===== src/rtl/ctrl_muestreo.sv =====
// Autonomous sampler for the light-sensor register bus: it triggers a conversion, polls busy, then reads the 8-bit sample.
// Optional macro TIMEOUT_EN bounds the busy-poll loop and enables the ERROR path and the sticky error_o flag.
module ctrl_muestreo #(
    parameter int PERIODO   = 1_000_000,
    parameter int TIMEOUT   = 65535,
    parameter int ANCHO_CNT = 20
) (
    input  logic        clk,
    input  logic        rst,
    input  logic        habilitar,
    input  logic        disparo,
    input  logic [31:0] salida_i,
    output logic        wr_o,
    output logic        reg_sel_o,
    output logic        addr_o,
    output logic [31:0] entrada_o,
    output logic [7:0]  dato_o,
    output logic        valido_o,
    output logic        ocupado_o,
    output logic        error_o
);

    localparam logic [2:0] IDLE     = 3'd0;
    localparam logic [2:0] ESPERA   = 3'd1;
    localparam logic [2:0] INICIO   = 3'd2;
    localparam logic [2:0] POLL_DIR = 3'd3;
    localparam logic [2:0] POLL_CHK = 3'd4;
    localparam logic [2:0] LEER_DIR = 3'd5;
    localparam logic [2:0] CAPTURA  = 3'd6;
`ifdef TIMEOUT_EN
    localparam logic [2:0] ERROR    = 3'd7;
    localparam int ANCHO_POLL = (TIMEOUT > 1) ? $clog2(TIMEOUT) : 1;
`endif

    logic [2:0]           estado_q, estado_d;
    logic [ANCHO_CNT-1:0] cnt_q, cnt_d;
    logic                 pendiente_q, pendiente_d;
    logic [7:0]           dato_q, dato_d;
    logic                 ocupado;
    logic                 fin_transaccion;
`ifdef TIMEOUT_EN
    logic [ANCHO_POLL-1:0] poll_q, poll_d;
    logic                  error_q, error_d;
`endif

    // Only the low byte of the data register carries the sample.
    logic unused_salida;
    assign unused_salida = ^salida_i[31:8];

    always_comb begin
        ocupado = 1'b0;
        case (estado_q)
            INICIO, POLL_DIR, POLL_CHK, LEER_DIR, CAPTURA: ocupado = 1'b1;
`ifdef TIMEOUT_EN
            ERROR:                                         ocupado = 1'b1;
`endif
            default:                                       ocupado = 1'b0;
        endcase
    end

    // NOTE: every variable assigned in this block gets a default first, so no path leaves it unassigned and no latch is inferred.
    always_comb begin
        estado_d        = estado_q;
        cnt_d           = cnt_q;
        pendiente_d     = pendiente_q;
        dato_d          = dato_q;
        fin_transaccion = 1'b0;
`ifdef TIMEOUT_EN
        poll_d          = poll_q;
        error_d         = error_q;
`endif

        if (ocupado && disparo) begin
            pendiente_d = 1'b1;
        end

        case (estado_q)
            IDLE: begin
                if (disparo) begin
                    estado_d = INICIO;
                end else if (habilitar) begin
                    estado_d = ESPERA;
                    cnt_d    = '0;
                end
            end

            ESPERA: begin
                cnt_d = cnt_q + ANCHO_CNT'(1);
                if (disparo) begin
                    estado_d = INICIO;
                end else if (!habilitar) begin
                    estado_d = IDLE;
                end else if (cnt_q == ANCHO_CNT'(PERIODO - 1)) begin
                    estado_d = INICIO;
                end
            end

            INICIO: begin
                estado_d = POLL_DIR;
`ifdef TIMEOUT_EN
                poll_d   = '0;
`endif
            end

            POLL_DIR: begin
                estado_d = POLL_CHK;
            end

            // The control-register read issued in POLL_DIR is valid here, one cycle later.
            POLL_CHK: begin
                if (!salida_i[0]) begin
                    estado_d = LEER_DIR;
`ifdef TIMEOUT_EN
                end else if (poll_q == ANCHO_POLL'(TIMEOUT - 1)) begin
                    estado_d = ERROR;
                end else begin
                    poll_d   = poll_q + ANCHO_POLL'(1);
                    estado_d = POLL_DIR;
                end
`else
                end else begin
                    estado_d = POLL_DIR;
                end
`endif
            end

            LEER_DIR: begin
                estado_d = CAPTURA;
            end

            CAPTURA: begin
                dato_d          = salida_i[7:0];
                fin_transaccion = 1'b1;
`ifdef TIMEOUT_EN
                error_d         = 1'b0;
`endif
            end

`ifdef TIMEOUT_EN
            ERROR: begin
                error_d         = 1'b1;
                fin_transaccion = 1'b1;
            end
`endif

            default: begin
                estado_d = IDLE;
            end
        endcase

        // A request arriving in the final cycle itself is honoured like a queued one.
        if (fin_transaccion) begin
            if (pendiente_q || disparo) begin
                estado_d    = INICIO;
                pendiente_d = 1'b0;
            end else if (habilitar) begin
                estado_d = ESPERA;
                cnt_d    = '0;
            end else begin
                estado_d = IDLE;
            end
        end
    end

    // NOTE: sequential state uses non-blocking assignments so every register samples the pre-edge values.
    always_ff @(posedge clk or negedge rst) begin
        if (!rst) begin
            estado_q    <= IDLE;
            cnt_q       <= '0;
            pendiente_q <= 1'b0;
            dato_q      <= '0;
        end else begin
            estado_q    <= estado_d;
            cnt_q       <= cnt_d;
            pendiente_q <= pendiente_d;
            dato_q      <= dato_d;
        end
    end

`ifdef TIMEOUT_EN
    always_ff @(posedge clk or negedge rst) begin
        if (!rst) begin
            poll_q  <= '0;
            error_q <= 1'b0;
        end else begin
            poll_q  <= poll_d;
            error_q <= error_d;
        end
    end

    assign error_o = error_q;
`else
    assign error_o = 1'b0;
`endif

    assign wr_o      = (estado_q == INICIO);
    assign entrada_o = {31'd0, estado_q == INICIO};
    assign reg_sel_o = (estado_q == LEER_DIR) || (estado_q == CAPTURA);
    assign addr_o    = 1'b0;
    assign valido_o  = (estado_q == CAPTURA);
    assign ocupado_o = ocupado;
    // The data-register read lands during CAPTURA; show it alongside the strobe, then hold it.
    assign dato_o    = (estado_q == CAPTURA) ? salida_i[7:0] : dato_q;

endmodule


===== config.mk =====
export PLATFORM = asap7
export DESIGN_NAME = ctrl_muestreo
export DESIGN_NICKNAME = d
export VERILOG_FILES = /design/src/rtl/ctrl_muestreo.sv
export SDC_FILE = /design/constraint.sdc
export NUM_CORES = 1
export LEC_CHECK = 0
export ABC_CLOCK_PERIOD_IN_PS = 650
export BUFFER_PORTS_ARGS = -buffer_cell BUFx2_ASAP7_75t_R
export CAP_MARGIN = 0
export CORE_ASPECT_RATIO = 0.6
export CORE_MARGIN = 1.5
export CORE_UTILIZATION = 34
export CORNER = TC
export CTS_CLUSTER_SIZE = 10
export DETAILED_ROUTE_END_ITERATION = 10
export PLACE_DENSITY = 0.57
export SLEW_MARGIN = 25
export SYNTH_ARGS = -nofsm -noshare
export SYNTH_HDL_FRONTEND = slang
export SYNTH_SLANG_ARGS = --single-unit
export TNS_END_PERCENT = 20

===== constraint.sdc =====
# times in ps, capacitances in fF
create_clock -name clk -period 650 [get_ports clk]
set_input_delay 97.5 -clock clk [delete_from_list [all_inputs] [get_ports clk]]
set_output_delay 97.5 -clock clk [all_outputs]
set_load 0.5 [all_outputs]

==> implementation parameters, run 1 <==
Parameter                              Value

Critical path
  Number of cells traversed by the worst register-to-register path ... 5
  Endpoint type of the worst setup path ... output port
  Series of cell instances along the critical path ... INVx1, OR2x2, NAND2x1, OA21x2, BUFx2
  Number of buffer and inverter instances along the worst setup path ... 2
  Maximum fanout encountered on the critical timing path ... 19
  Largest stage delay, worst path ... 101 ps
  Crit path max-delay cell type ... DFFASRHQNx1
  Critical Path Stages ... 5
  Setup CP Type ... reg2out
  Data arrival at the endpoint of the critical path ... 330 ps
  CP required ... between 500 and 600 ps
  Cell family with the largest share of critical-path delay ... flip-flops
  Critical Path Start Type ... flop

Floorplanning
  Die height ... between 10 and 15 microns
  Placeable core area ... 85.3 sq um
  Floorplan row count ... 26
  Initial standard-cell utilization of the core ... a little over a third
  Die Width ... 15.2 microns
  Overall die area ... 156 sq um
  Number of placed I/O pins ... 82

Placement
  I/O Buffers ... 24
  Cell count after placement ... ~320
  Standard cell area after detailed placement ... about 33 sq um
  Detailed-placement wirelength estimate ... 459 microns
  Final weighted congestion in routability-driven placement ... slightly above 0.5

Clocking
  Post-CTS setup buffer count ... 0
  Clock Path Buffers ... 2
  CTS Root Cell ... BUFx4
  Worst skew pair latency ... 56 ps
  Number of resized instances in the post-cts repair step ... 0
  Total clock buffers created by CTS ... 5
  Clock transition at the register clock pins on the worst setup and hold paths after CTS ... 22 ps
  # hold bufs at CTS ... 0
  Clock tree from TritonCTS ... built
  H-tree depth ... 2
  Total clock sinks ... 32

Detailed routing
  Post-detailed-route DRC marker count ... 0
  Total via count in the routed design ... 2,178
  Initial DRC count ... 70
  Total wire length ... around 630 microns
  Pre-antenna DRT Iters ... 3
  Average via count per standard cell ... 6.58
  Detail-routed net length per standard cell ... 1.90 microns
  Antenna Nets Post-Route ... 0

Logic synthesis
  Gate count after technology mapping ... 230
  Synthesis warning total ... 1
  Synthesized cell area ... 30.2 sq um
  Register bit total from synthesis ... 32
  Synth Area per Inst ... about 0.13 sq um
  Netlist cell types ... 30
  Part of the Yosys area used for sequential elements ... approximately 40%

Pwr
  Leak ... approximately 21 nW
  VDD IR-drop max ... around 1.8 mV
  Areal power density over the cells ... 7020 nW/um^2

STA
  Total negative setup slack ... 0 ps
  Maximum clock frequency ... 2.34 GHz
  Tightest slew margin relative to the limit ... 53.8%
  Unrepaired setup endpoints after global routing ... false
  Final-layout worst hold slack ... 62.6 ps
  Count of final max-slew check failures ... 0
  Post-route fraction of the period consumed by the critical path ... 65.8%
  Least-Margin Pin Slew ... 148 ps
  Count of endpoints failing hold in the final timing report ... 0
  Minimum clock period ... around 430 ps
  Final setup vio count ... 0
  Setup skew after layout ... 3.01 ps

Final layout
  Most common cell after layout, fill and taps aside ... TIELOx1
  Fraction of layout instances using a drive strength above 1 ... 24.0%
  Post-route design area ... 33.7 sq um
  Area growth syn-to-layout ... 11.5%
  Nets@finish ... 314
  Most frequent cells in the layout ... 33 x TIELOx1, 32 x DFFASRHQNx1, 32 x TIEHIx1
  Non-filler cells, final ... about 330
  Antenna Cells ... 0
  Count of fill cells added during filler insertion ... 434

GRT
  Total GRT Usage ... between 5 and 6%
  Total overflow reported by the global router ... 0
  Via count of the first global-routing pass ... 1,952
  First-pass GRT wire length ... ~1000 microns
  Maximum number of pins on one net before global-route repair ... 33

Outcome
  Run status ... finished clean

Flow run
  Max Cap Viol ... 0

Worst hold path
  Hold/Removal Path Class ... in2async
-- report_power, final --
part | total [W] | leakage [nW] | switching [W] | internal, W
Sequential | 0.0000872 | 5.10 | 0.0000186 | 0.0000687
Clock | 0.0000461 | 1.15 | 0.0000214 | 0.0000247
Combinational | 0.000103 | 15.2 | 0.0000507 | 0.0000524
-- Yosys cell counts --
cell type    instances  area share [%]
BUFx3                3            0.87
OR4x1               12             4.1
AO221x1              2            0.96
AND4x1               2            0.68
TIELOx1              1            0.14
BUFx6f               1            0.48
OAI21x1              9             3.5
OR5x1                3             1.2
AOI211x1             3             1.7
TIEHIx1              1            0.14
XOR2x2               2             1.1
OR2x2                8             2.3
AOI21x1              7             2.7
AND2x2               5             1.4
AND5x1               2            0.77
OR3x1               14             4.1
INVx1               13             1.9
AO21x1               8             2.3
AOI22x1              1            0.48
BUFx2               42              10
AND3x1               9             2.6
OA21x2              11             3.7
OAI22x1              2            0.96
OA33x2               1            0.48
NOR3x1               1            0.53
OA211x2              7             2.7
DFFASRHQNx1         32              40
NOR2x1              11             3.2
NAND2x1             16             4.6
INVx2                1            0.19
-- state kept, by name (all words and copies together) (netlist names) --
register,count
estado_q,3
dato_q,8
pendiente_q,1
cnt_q,20
-- worst reg2reg max path, delay by kind of cell (launching register included) --
| kind | cells | stage delay [ps] |
|---|---|---|
| buffers and inverters | 1 | 41 |
| DFF | 1 | 101 |
| and+or+nand+nor | 3 | 185 |
| AOI/OAI and AO/OA | 1 | 31 |
-- cells by family after synthesis --
group / Yosys count / share of synthesized area (%)
AOI/OAI and AO/OA: 51 / 19.5
buffers and inverters: 60 / 13.6
DFF: 32 / 40.1
xor gates and xnor gates: 2 / 1.06
other: 2 / 0.289
and+or+nand+nor: 83 / 25.4
-- metrics by stage --
step                      utilization [%]  total power [W]  setup WS [ps]
after global placement               38.4         0.000192            285
final                                39.5         0.000236            222
after detailed placement             38.4         0.000192            287
after CTS                            39.5         0.000238            223
after floorplan                         -         0.000173            326
after global routing                 39.5         0.000247            208
-- routing by layer --
metal | routed length (microns) | global-route usage (%)
M2 | 273 | 12.4
M4 | 57 | 2.28
M6 | 0 | 0
M5 | 41 | 2.37
M7 | 0 | 0
M3 | 256 | 7.78
-- cell type report --
type	count	area, sq um	area share, %
Inverter	14	0.627	1.86
Sequential cell	32	12.1	36.0
Timing Repair Buffer	24	1.75	5.19
Tap cell	52	1.52	4.50
Clock inverter	1	0.0729	0.216
Clock buffer	7	0.860	2.55
Tie cell	65	2.84	8.43
Multi-Input combinational cell	136	13.9	41.3
-- final timing paths --
check	startpoint	endpoint	slack, ps
max in group asynchronous	rst	dato_q[2]	554
worst max register to register	estado_q[0]	cnt_q[19]	287
worst max-delay path	estado_q[0]	dato_o[6]	222
min in group clk	salida_i[1]	dato_q[1]	64
worst min-delay path	rst	estado_q[2]	63
worst min register to register	dato_q[4]	dato_q[4]	67
Power figures use the tool's default switching activity.
==> inputs of run 2 (changes only) <==
Settings changed: ABC_CLOCK_PERIOD_IN_PS 650 to 390, PLACE_DENSITY 0.57 to 0.59.
Clock period 650 ps to 390 ps, I/O delays scaled along.
==> run 2 against run 1 <==
Clock power rose by 58%. Sequential power rose by 61%. Register-to-register slack got worse by 230 ps. Power rose by 67%. Clock-buffer cell count did not move. Via count fell by 0.37%. Core utilization rose by 0.32 points. Wire length rose by 3.0%. Global-route usage rose by 0.068 points. Die area did not move. Highest routed layer unchanged.
==> implementation parameters, run 2 (same netlist as run 1, synthesis figures left out) <==
Parameter                              Value

Outcome
  Run status ... finished clean (unchanged)

Clocking
  Worst skew pair latency ... 55 ps (was 56 ps)
  Total clock buffers created by CTS ... 5 (unchanged)
  Clock tree from TritonCTS ... built (unchanged)
  Post-CTS setup buffer count ... 0 (unchanged)
  Number of resized instances in the post-cts repair step ... 0 (unchanged)
  Total clock sinks ... 32 (unchanged)
  H-tree depth ... 2 (unchanged)
  Clock transition at the register clock pins on the worst setup and hold paths after CTS ... 22 ps (about the same)
  CTS Root Cell ... BUFx4 (unchanged)
  # hold bufs at CTS ... 0 (unchanged)
  Clock Path Buffers ... 2 (unchanged)

Final layout
  Largest registers ... cnt_q: 20 flops, dato_q: 8 flops, estado_q: 3 flops (unchanged)
  Area growth syn-to-layout ... 12.4% (was 11.5%)
  Most frequent cells in the layout ... 33 x TIELOx1, 32 x DFFASRHQNx1, 32 x TIEHIx1 (unchanged)
  Max reg flops ... 20 (unchanged)
  Fraction of layout instances using a drive strength above 1 ... 25.1% (was 24.0%)
  Top reg by flops ... cnt_q (unchanged)
  Antenna Cells ... 0 (unchanged)
  Post-route design area ... 34.0 sq um (was 33.7 sq um)
  Most common cell after layout, fill and taps aside ... TIELOx1 (unchanged)
  Nets@finish ... 318 (was 314)

Floorplanning
  Overall die area ... 156 sq um (unchanged)
  Placeable core area ... 85.3 sq um (unchanged)
  Die Width ... 15.2 microns (unchanged)
  Number of placed I/O pins ... 82 (unchanged)
  Floorplan row count ... 26 (unchanged)
  Initial standard-cell utilization of the core ... 35.4% (unchanged)
  Die height ... 10.3 microns (unchanged)

Pwr
  Leak ... 21.9 nW (was 21.4 nW)
  Fraction of power spent switching nets ... 38.5% (was 38.3%)
  Power share of the sequential group ... 35.4% (was 36.9%)
  Internal power component ... 0.000243 W (was 0.000146 W)
  VDD IR-drop max ... 2.24 mV (was 1.82 mV)
  Switch Pwr ... 0.000152 W (was 0.0000907 W)
  Power share of the combinational group ... 46.3% (was 43.6%)
  Areal power density over the cells ... 11,600 nW/um^2 (was 7020 nW/um^2)
  Clock group share of total power ... 18.4% (was 19.5%)

STA
  Total negative setup slack ... 0 ps (unchanged)
  Unrepaired setup endpoints after global routing ... false (unchanged)
  Setup skew after layout ... 3.76 ps (was 3.01 ps)
  Minimum clock period ... 373 ps
  Count of endpoints failing hold in the final timing report ... 0 (unchanged)
  Post-route fraction of the period consumed by the critical path ... 95.7%
  Maximum clock frequency ... 2.68 GHz
  Final setup vio count ... 0 (unchanged)
  Tightest slew margin relative to the limit ... 55.2% (was 53.8%)
  Least-Margin Pin Slew ... 143 ps (was 148 ps)
  Count of final max-slew check failures ... 0 (unchanged)

Critical path
  Crit Reg-Reg Endpoint ... cnt_q[15] (was cnt_q[19])
  Worst setup path start ... estado_q[2] (was estado_q[0])
  Maximum fanout encountered on the critical timing path ... 18 (was 19)
  Setup CP Type ... reg2out (unchanged)
  Number of cells traversed by the worst register-to-register path ... 5 (unchanged)
  Worst-case register-to-register setup slack ... 57 ps (was 287 ps)
  RR Startpoint ... cnt_q[1] (was estado_q[0])
  Setup crit end ... dato_o[2] (was dato_o[6])
  Endpoint type of the worst setup path ... output port (unchanged)
  CP required ... 332 ps (was 553 ps)
  Critical Path Start Type ... flop (unchanged)
  Data arrival at the endpoint of the critical path ... 315 ps (was 330 ps)

Placement
  I/O Buffers ... 24 (unchanged)
  Detailed-placement wirelength estimate ... 482 microns (was 459 microns)
  Final weighted congestion in routability-driven placement ... 0.527 (was 0.516)
  Standard cell area after detailed placement ... 33.1 sq um (was 32.8 sq um)

GRT
  Via count of the first global-routing pass ... 1,928 (was 1,952)
  Total GRT Usage ... 5.07% (was 5.00%)
  Total overflow reported by the global router ... 0 (unchanged)
  Maximum number of pins on one net before global-route repair ... 33 (unchanged)
  First-pass GRT wire length ... 1010 microns (was 991 microns)

Detailed routing
  Average via count per standard cell ... 6.48 (was 6.58)
  Detail-routed net length per standard cell ... 1.93 microns (was 1.90 microns)
  Post-detailed-route DRC marker count ... 0 (unchanged)
  Initial DRC count ... 62 (was 70)
  Total via count in the routed design ... 2,170 (was 2,178)
  Antenna Nets Post-Route ... 0 (unchanged)
  Pre-antenna DRT Iters ... 3 (unchanged)
  Total wire length ... 647 microns (was 628 microns)

Flow run
  Max Cap Viol ... 0 (unchanged)

Worst hold path
  Hold/Removal Path Class ... in2reg (was in2async)
[run 2: changes by cell type in the layout (fill, tap and decap cells not counted), sizes merged]
| cell | before | now |
|---|---|---|
| BUF | 31 | 35 |
[run 2: worst max-delay path: stages (launching register included)]
cell and delay (ps):
DFFASRHQNx1 89, OR2x2 40, OR2x2 25, BUFx3 33, NAND2x1 20, OA21x2 25
BUFx2 18
[run 2: area by class of cell]
class | count | area (sq um)
fill | 465 | 51.3
sequential | 32 | 12.1
clock inverter | 1 | 0.0729
tap | 52 | 1.52
inverter | 14 | 0.627
clock buffer | 7 | 0.787
tie | 65 | 2.84
multi-input combinational | 136 | 13.9
timing repair buffer | 28 | 2.10
[run 2: how the worst min path moves through the flow]
stage	startpoint	endpoint	cells after the start
after floorplan	rst	cnt_q[0]	0
after global placement	dato_q[0]	dato_q[0]	2
after detailed placement	dato_q[2]	dato_q[2]	2
after CTS	salida_i[2]	dato_q[2]	2
after global routing	salida_i[7]	dato_q[7]	2
final	salida_i[2]	dato_q[2]	2
[run 2: power by group through the flow]
stage | Sequential (W) | Clock [W] | Combinational (W)
6_report | 0.000140 | 0.0000727 | 0.000183
5_1_grt | 0.000142 | 0.0000772 | 0.000194
4_1_cts | 0.000140 | 0.0000737 | 0.000184
3_5_place_dp | 0.000142 | 0 | 0.000183
3_3_place_gp | 0.000142 | 0 | 0.000182
2_1_floorplan | 0.000137 | 0 | 0.000151
[run 2: per-layer routing]
metal | vias to the layer above | wire [microns] | track usage, % | part of all wire (%)
M7 | - | 0 | 0 | 0
M6 | 0 | 0 | 0 | 0
M5 | 0 | 38 | 2.01 | 5.9
M4 | 48 | 57 | 2.35 | 8.8
M3 | 124 | 266 | 7.80 | 41
M2 | 1194 | 285 | 13.0 | 44
M1 | 804 | - | - | -
[run 2: through the flow]
stage | hold WS [ps] | cells | utilization (%) | power [W] | worst slack, ps
floorplan | 37.3 | 293 | - | 0.000288 | 87.0
global placement | 66.7 | 327 | 38.8 | 0.000324 | 64.5
detailed placement | 67.1 | 327 | 38.8 | 0.000326 | 62.7
CTS | 23.6 | 335 | 39.8 | 0.000398 | 20.6
global route | 22.2 | 335 | 39.8 | 0.000414 | 6.48
finish | 25.0 | 335 | 39.8 | 0.000396 | 16.9
==> inputs of run 3 (changes only) <==
Settings changed: ABC_AREA from default to 1, PLACE_DENSITY 0.59 to 0.58.
==> run 3 against run 2 <==
Via count is 9.1% higher. Global-route usage down 0.23 points. Critical path depth shrank 1. Sequential cell count unchanged. Clock power about the same. Critical endpoint is now dato_o[1]. Largest power group unchanged.
==> implementation parameters, run 3 <==
Parameter                              Value

Critical path
  Data arrival at the endpoint of the critical path ... 304 ps (was 315 ps)
  Maximum fanout encountered on the critical timing path ... 17 (was 18)
  Endpoint type of the worst setup path ... output port (unchanged)
  Largest stage delay, worst path ... 96 ps (was 89 ps)
  Series of cell instances along the critical path ... NAND2x2, INVx2, NOR2x1, AO21x1, BUFx2 (was OR2x2, OR2x2, BUFx3, NAND2x1, OA21x2, BUFx2)
  Critical Path Start Type ... flop (unchanged)
  Setup CP Type ... reg2out (unchanged)
  Crit path max-delay cell type ... DFFASRHQNx1 (unchanged)
  CP required ... 332 ps (about the same)

Clocking
  Total clock sinks ... 32 (unchanged)
  H-tree depth ... 2 (unchanged)
  Clock Path Buffers ... 2 (unchanged)
  CTS Root Cell ... BUFx4 (unchanged)
  Post-CTS setup buffer count ... 0 (unchanged)
  Clock tree from TritonCTS ... built (unchanged)
  Total clock buffers created by CTS ... 5 (unchanged)
  Clock transition at the register clock pins on the worst setup and hold paths after CTS ... 22 ps (about the same)
  Worst skew pair latency ... 56 ps (was 55 ps)
  # hold bufs at CTS ... 0 (unchanged)
  Number of resized instances in the post-cts repair step ... 0 (unchanged)

Final layout
  Antenna Cells ... 0 (unchanged)
  Max reg flops ... 20 (unchanged)
  Most common cell after layout, fill and taps aside ... NOR2x1 (was TIELOx1)
  Total area of multi-input combinational cells ... 17.2 sq um (was 13.9 sq um)
  Area growth syn-to-layout ... 11.6% (was 12.4%)
  Count of fill cells added during filler insertion ... 518 (was 465)
  Non-filler cells, final ... 385 (was 335)
  Nets@finish ... 364 (was 318)
  Fraction of layout instances using a drive strength above 1 ... 19.5% (was 25.1%)
  Most frequent cells in the layout ... 34 x NOR2x1, 33 x TIELOx1, 32 x DFFASRHQNx1, 32 x TIEHIx1, 30 x NAND2x1 (was 33 x TIELOx1, 32 x DFFASRHQNx1, 32 x TIEHIx1)
  Top reg by flops ... cnt_q (unchanged)
  Register area ... 12.1 sq um (unchanged)
  Largest registers ... cnt_q: 20 flops, dato_q: 8 flops, estado_q: 3 flops (unchanged)

Pwr
  Internal power component ... 0.000237 W (was 0.000243 W)
  Total Power Consumption ... 0.000419 W (was 0.000396 W)
  Switch Pwr ... 0.000182 W (was 0.000152 W)
  Power share of the combinational group ... 46.9% (was 46.3%)
  Leak ... 24.2 nW (was 21.9 nW)
  VDD IR-drop max ... 2.87 mV (was 2.24 mV)
  Areal power density over the cells ... 11,000 nW/um^2 (was 11,600 nW/um^2)
  Fraction of power spent switching nets ... 43.4% (was 38.5%)
  Power share of the sequential group ... 35.7% (was 35.4%)
  Clock group share of total power ... 17.4% (was 18.4%)

Floorplanning
  Number of placed I/O pins ... 82 (unchanged)
  Die Width ... 15.9 microns (was 15.2 microns)
  Die height ... 10.8 microns (was 10.3 microns)
  Floorplan row count ... 28 (was 26)
  Initial standard-cell utilization of the core ... 35.0% (was 35.4%)
  Overall die area ... 171 sq um (was 156 sq um)
  Placeable core area ... 97.6 sq um (was 85.3 sq um)

Flow run
  Max Cap Viol ... 0 (unchanged)

Worst hold path
  Hold/Removal Path Class ... in2reg (unchanged)

STA
  Total negative setup slack ... 0 ps (unchanged)
  Count of endpoints failing hold in the final timing report ... 0 (unchanged)
  Setup skew after layout ... 3.44 ps (was 3.76 ps)
  Unrepaired setup endpoints after global routing ... false (unchanged)
  Maximum clock frequency ... 2.76 GHz (was 2.68 GHz)
  Minimum clock period ... 362 ps (was 373 ps)
  Worst Slack Setup Final ... 27.9 ps (was 16.9 ps)
  Least-Margin Pin Slew ... 148 ps (was 143 ps)
  Tightest slew margin relative to the limit ... 53.7% (was 55.2%)
  Post-route fraction of the period consumed by the critical path ... 92.9% (was 95.7%)
  Count of final max-slew check failures ... 0 (unchanged)
  Final setup vio count ... 0 (unchanged)

Detailed routing
  Post-detailed-route DRC marker count ... 0 (unchanged)
  Detail-routed net length per standard cell ... 1.73 microns (was 1.93 microns)
  Pre-antenna DRT Iters ... 2 (was 3)
  Total via count in the routed design ... 2,367 (was 2,170)
  Total wire length ... 667 microns (was 647 microns)
  Average via count per standard cell ... 6.15 (was 6.48)
  Initial DRC count ... 32 (was 62)
  Antenna Nets Post-Route ... 0 (unchanged)

GRT
  Total overflow reported by the global router ... 0 (unchanged)
  Global routing usage on M4 ... 2.14% (was 2.35%)
  M3 usage ... 7.45% (was 7.80%)
  Highest-utilization routing layer at the global route stage ... M2 (unchanged)
  First-pass GRT wire length ... 1030 microns (was 1010 microns)
  M2 Use GR ... 12.7% (was 13.0%)
  Total GRT Usage ... 4.84% (was 5.07%)
  Via count of the first global-routing pass ... 2,079 (was 1,928)
  Maximum number of pins on one net before global-route repair ... 33 (unchanged)

Logic synthesis
  Part of the Yosys area used for sequential elements ... 35.6% (was 40.1%)
  Synthesized cell area ... 34.1 sq um (was 30.2 sq um)
  Register bit total from synthesis ... 32 (unchanged)
  Synthesis warning total ... 1 (unchanged)
  Synthesized-area fraction occupied by adder cells ... 0% (unchanged)
  Async SR Flop Fraction ... 100% (unchanged)
  Area share of the leading cell type in the synthesized netlist ... 35.6% (was 40.1%)
  Most numerous cell types in the synthesized netlist ... 34 x BUFx2, 34 x NOR2x1, 32 x DFFASRHQNx1 (was 42 x BUFx2, 32 x DFFASRHQNx1, 16 x NAND2x1)
  Gate count after technology mapping ... 271 (was 230)
  Xor/xnor cell area share of the yosys netlist ... 0% (was 1.06%)
  Compound-cell area share of the yosys netlist ... 16.4% (was 19.5%)
  Netlist cell types ... 34 (was 30)
  Dominant combinational cell family by area after synthesis ... simple AND/OR/NAND/NOR gates (unchanged)
  Top area cells in the synthesized netlist ... DFFASRHQNx1 36%, NOR2x1 8.7%, NAND2x1 7.7% (was DFFASRHQNx1 40%, BUFx2 10%, NAND2x1 4.6%)
  Cell accounting for the most synthesized area ... DFFASRHQNx1 (unchanged)
  Main synth FF type ... DFFASRHQNx1 (unchanged)
  Synth Area per Inst ... 0.126 sq um (was 0.131 sq um)
  Fraction of the mapped netlist area in simple logic gates ... 33.9% (was 25.4%)

Placement
  Final weighted congestion in routability-driven placement ... 0.528 (was 0.527)
  Cell count after placement ... 377 (was 327)
  Detailed-placement wirelength estimate ... 519 microns (was 482 microns)
  Worst-case setup slack after placement ... 84.7 ps (was 62.7 ps)
  I/O Buffers ... 24 (unchanged)

Outcome
  Run status ... finished clean (unchanged)
## run 3: layout make-up
class,instances,share of cell area [%]
Clock inverter,2,0.421
Tap cell,56,4.29
Clock buffer,6,1.88
Tie cell,65,7.47
Timing Repair Buffer,26,5.06
Multi-Input combinational cell,166,45.1
Inverter,32,3.91
Sequential cell,32,31.9
## run 3: power by group through the flow
stage	Clock [W]	Combinational [W]	Sequential, W
after global placement	0	0.000197	0.000152
after floorplan	0	0.000170	0.000147
final	0.0000730	0.000196	0.000150
after CTS	0.0000747	0.000198	0.000150
after detailed placement	0	0.000197	0.000152
after global routing	0.0000775	0.000209	0.000152
## run 3: layer usage
layer  vias up  wire [microns]
M7           -               0
M6           0               0
M5           0              30
M4          46              65
M3         154             259
M2        1278             313
M1         889               -
## run 3: path summary, 6_finish.rpt
path | from | end | slack (ps) | cells after the start
setup reg to reg | estado_q[1] | cnt_q[7] | 81 | 7
hold reg to reg | cnt_q[19] | cnt_q[19] | 66 | 1
setup / recovery | estado_q[0] | dato_o[1] | 28 | 5
min in group asynchronous | rst | cnt_q[14] | 24 | 1
max in group asynchronous | rst | dato_q[4] | 332 | 1
hold / removal | salida_i[4] | dato_q[4] | 24 | 2
## run 3: through the flow
step / hold WS, ps / instance area [sq um] / util (%)
after floorplan: 37.3 / 36.9 / -
after global placement: 66.0 / 37.2 / 38.1
after detailed placement: 67.2 / 37.2 / 38.1
after CTS: 21.6 / 38.1 / 39.0
after global routing: 21.0 / 38.1 / 39.0
final: 23.5 / 38.1 / 39.0
## run 3: critical path, delay by kind of cell, from the launching register on
| kind | cells | cell delay [ps] |
|---|---|---|
| and+or+nand+nor | 2 | 64 |
| DFF | 1 | 96 |
| AOI/OAI and AO/OA | 1 | 22 |
| buffers and inverters | 2 | 62 |
## run 3: cell families (layout without fill, tap and decap cells)
kind of cell | Yosys count | after routing
buffers and inverters | 71 | 66
AND/OR/NAND/NOR | 116 | 116
AO/OA/AOI/OAI | 50 | 50
flip-flops | 32 | 32
other | 2 | 65
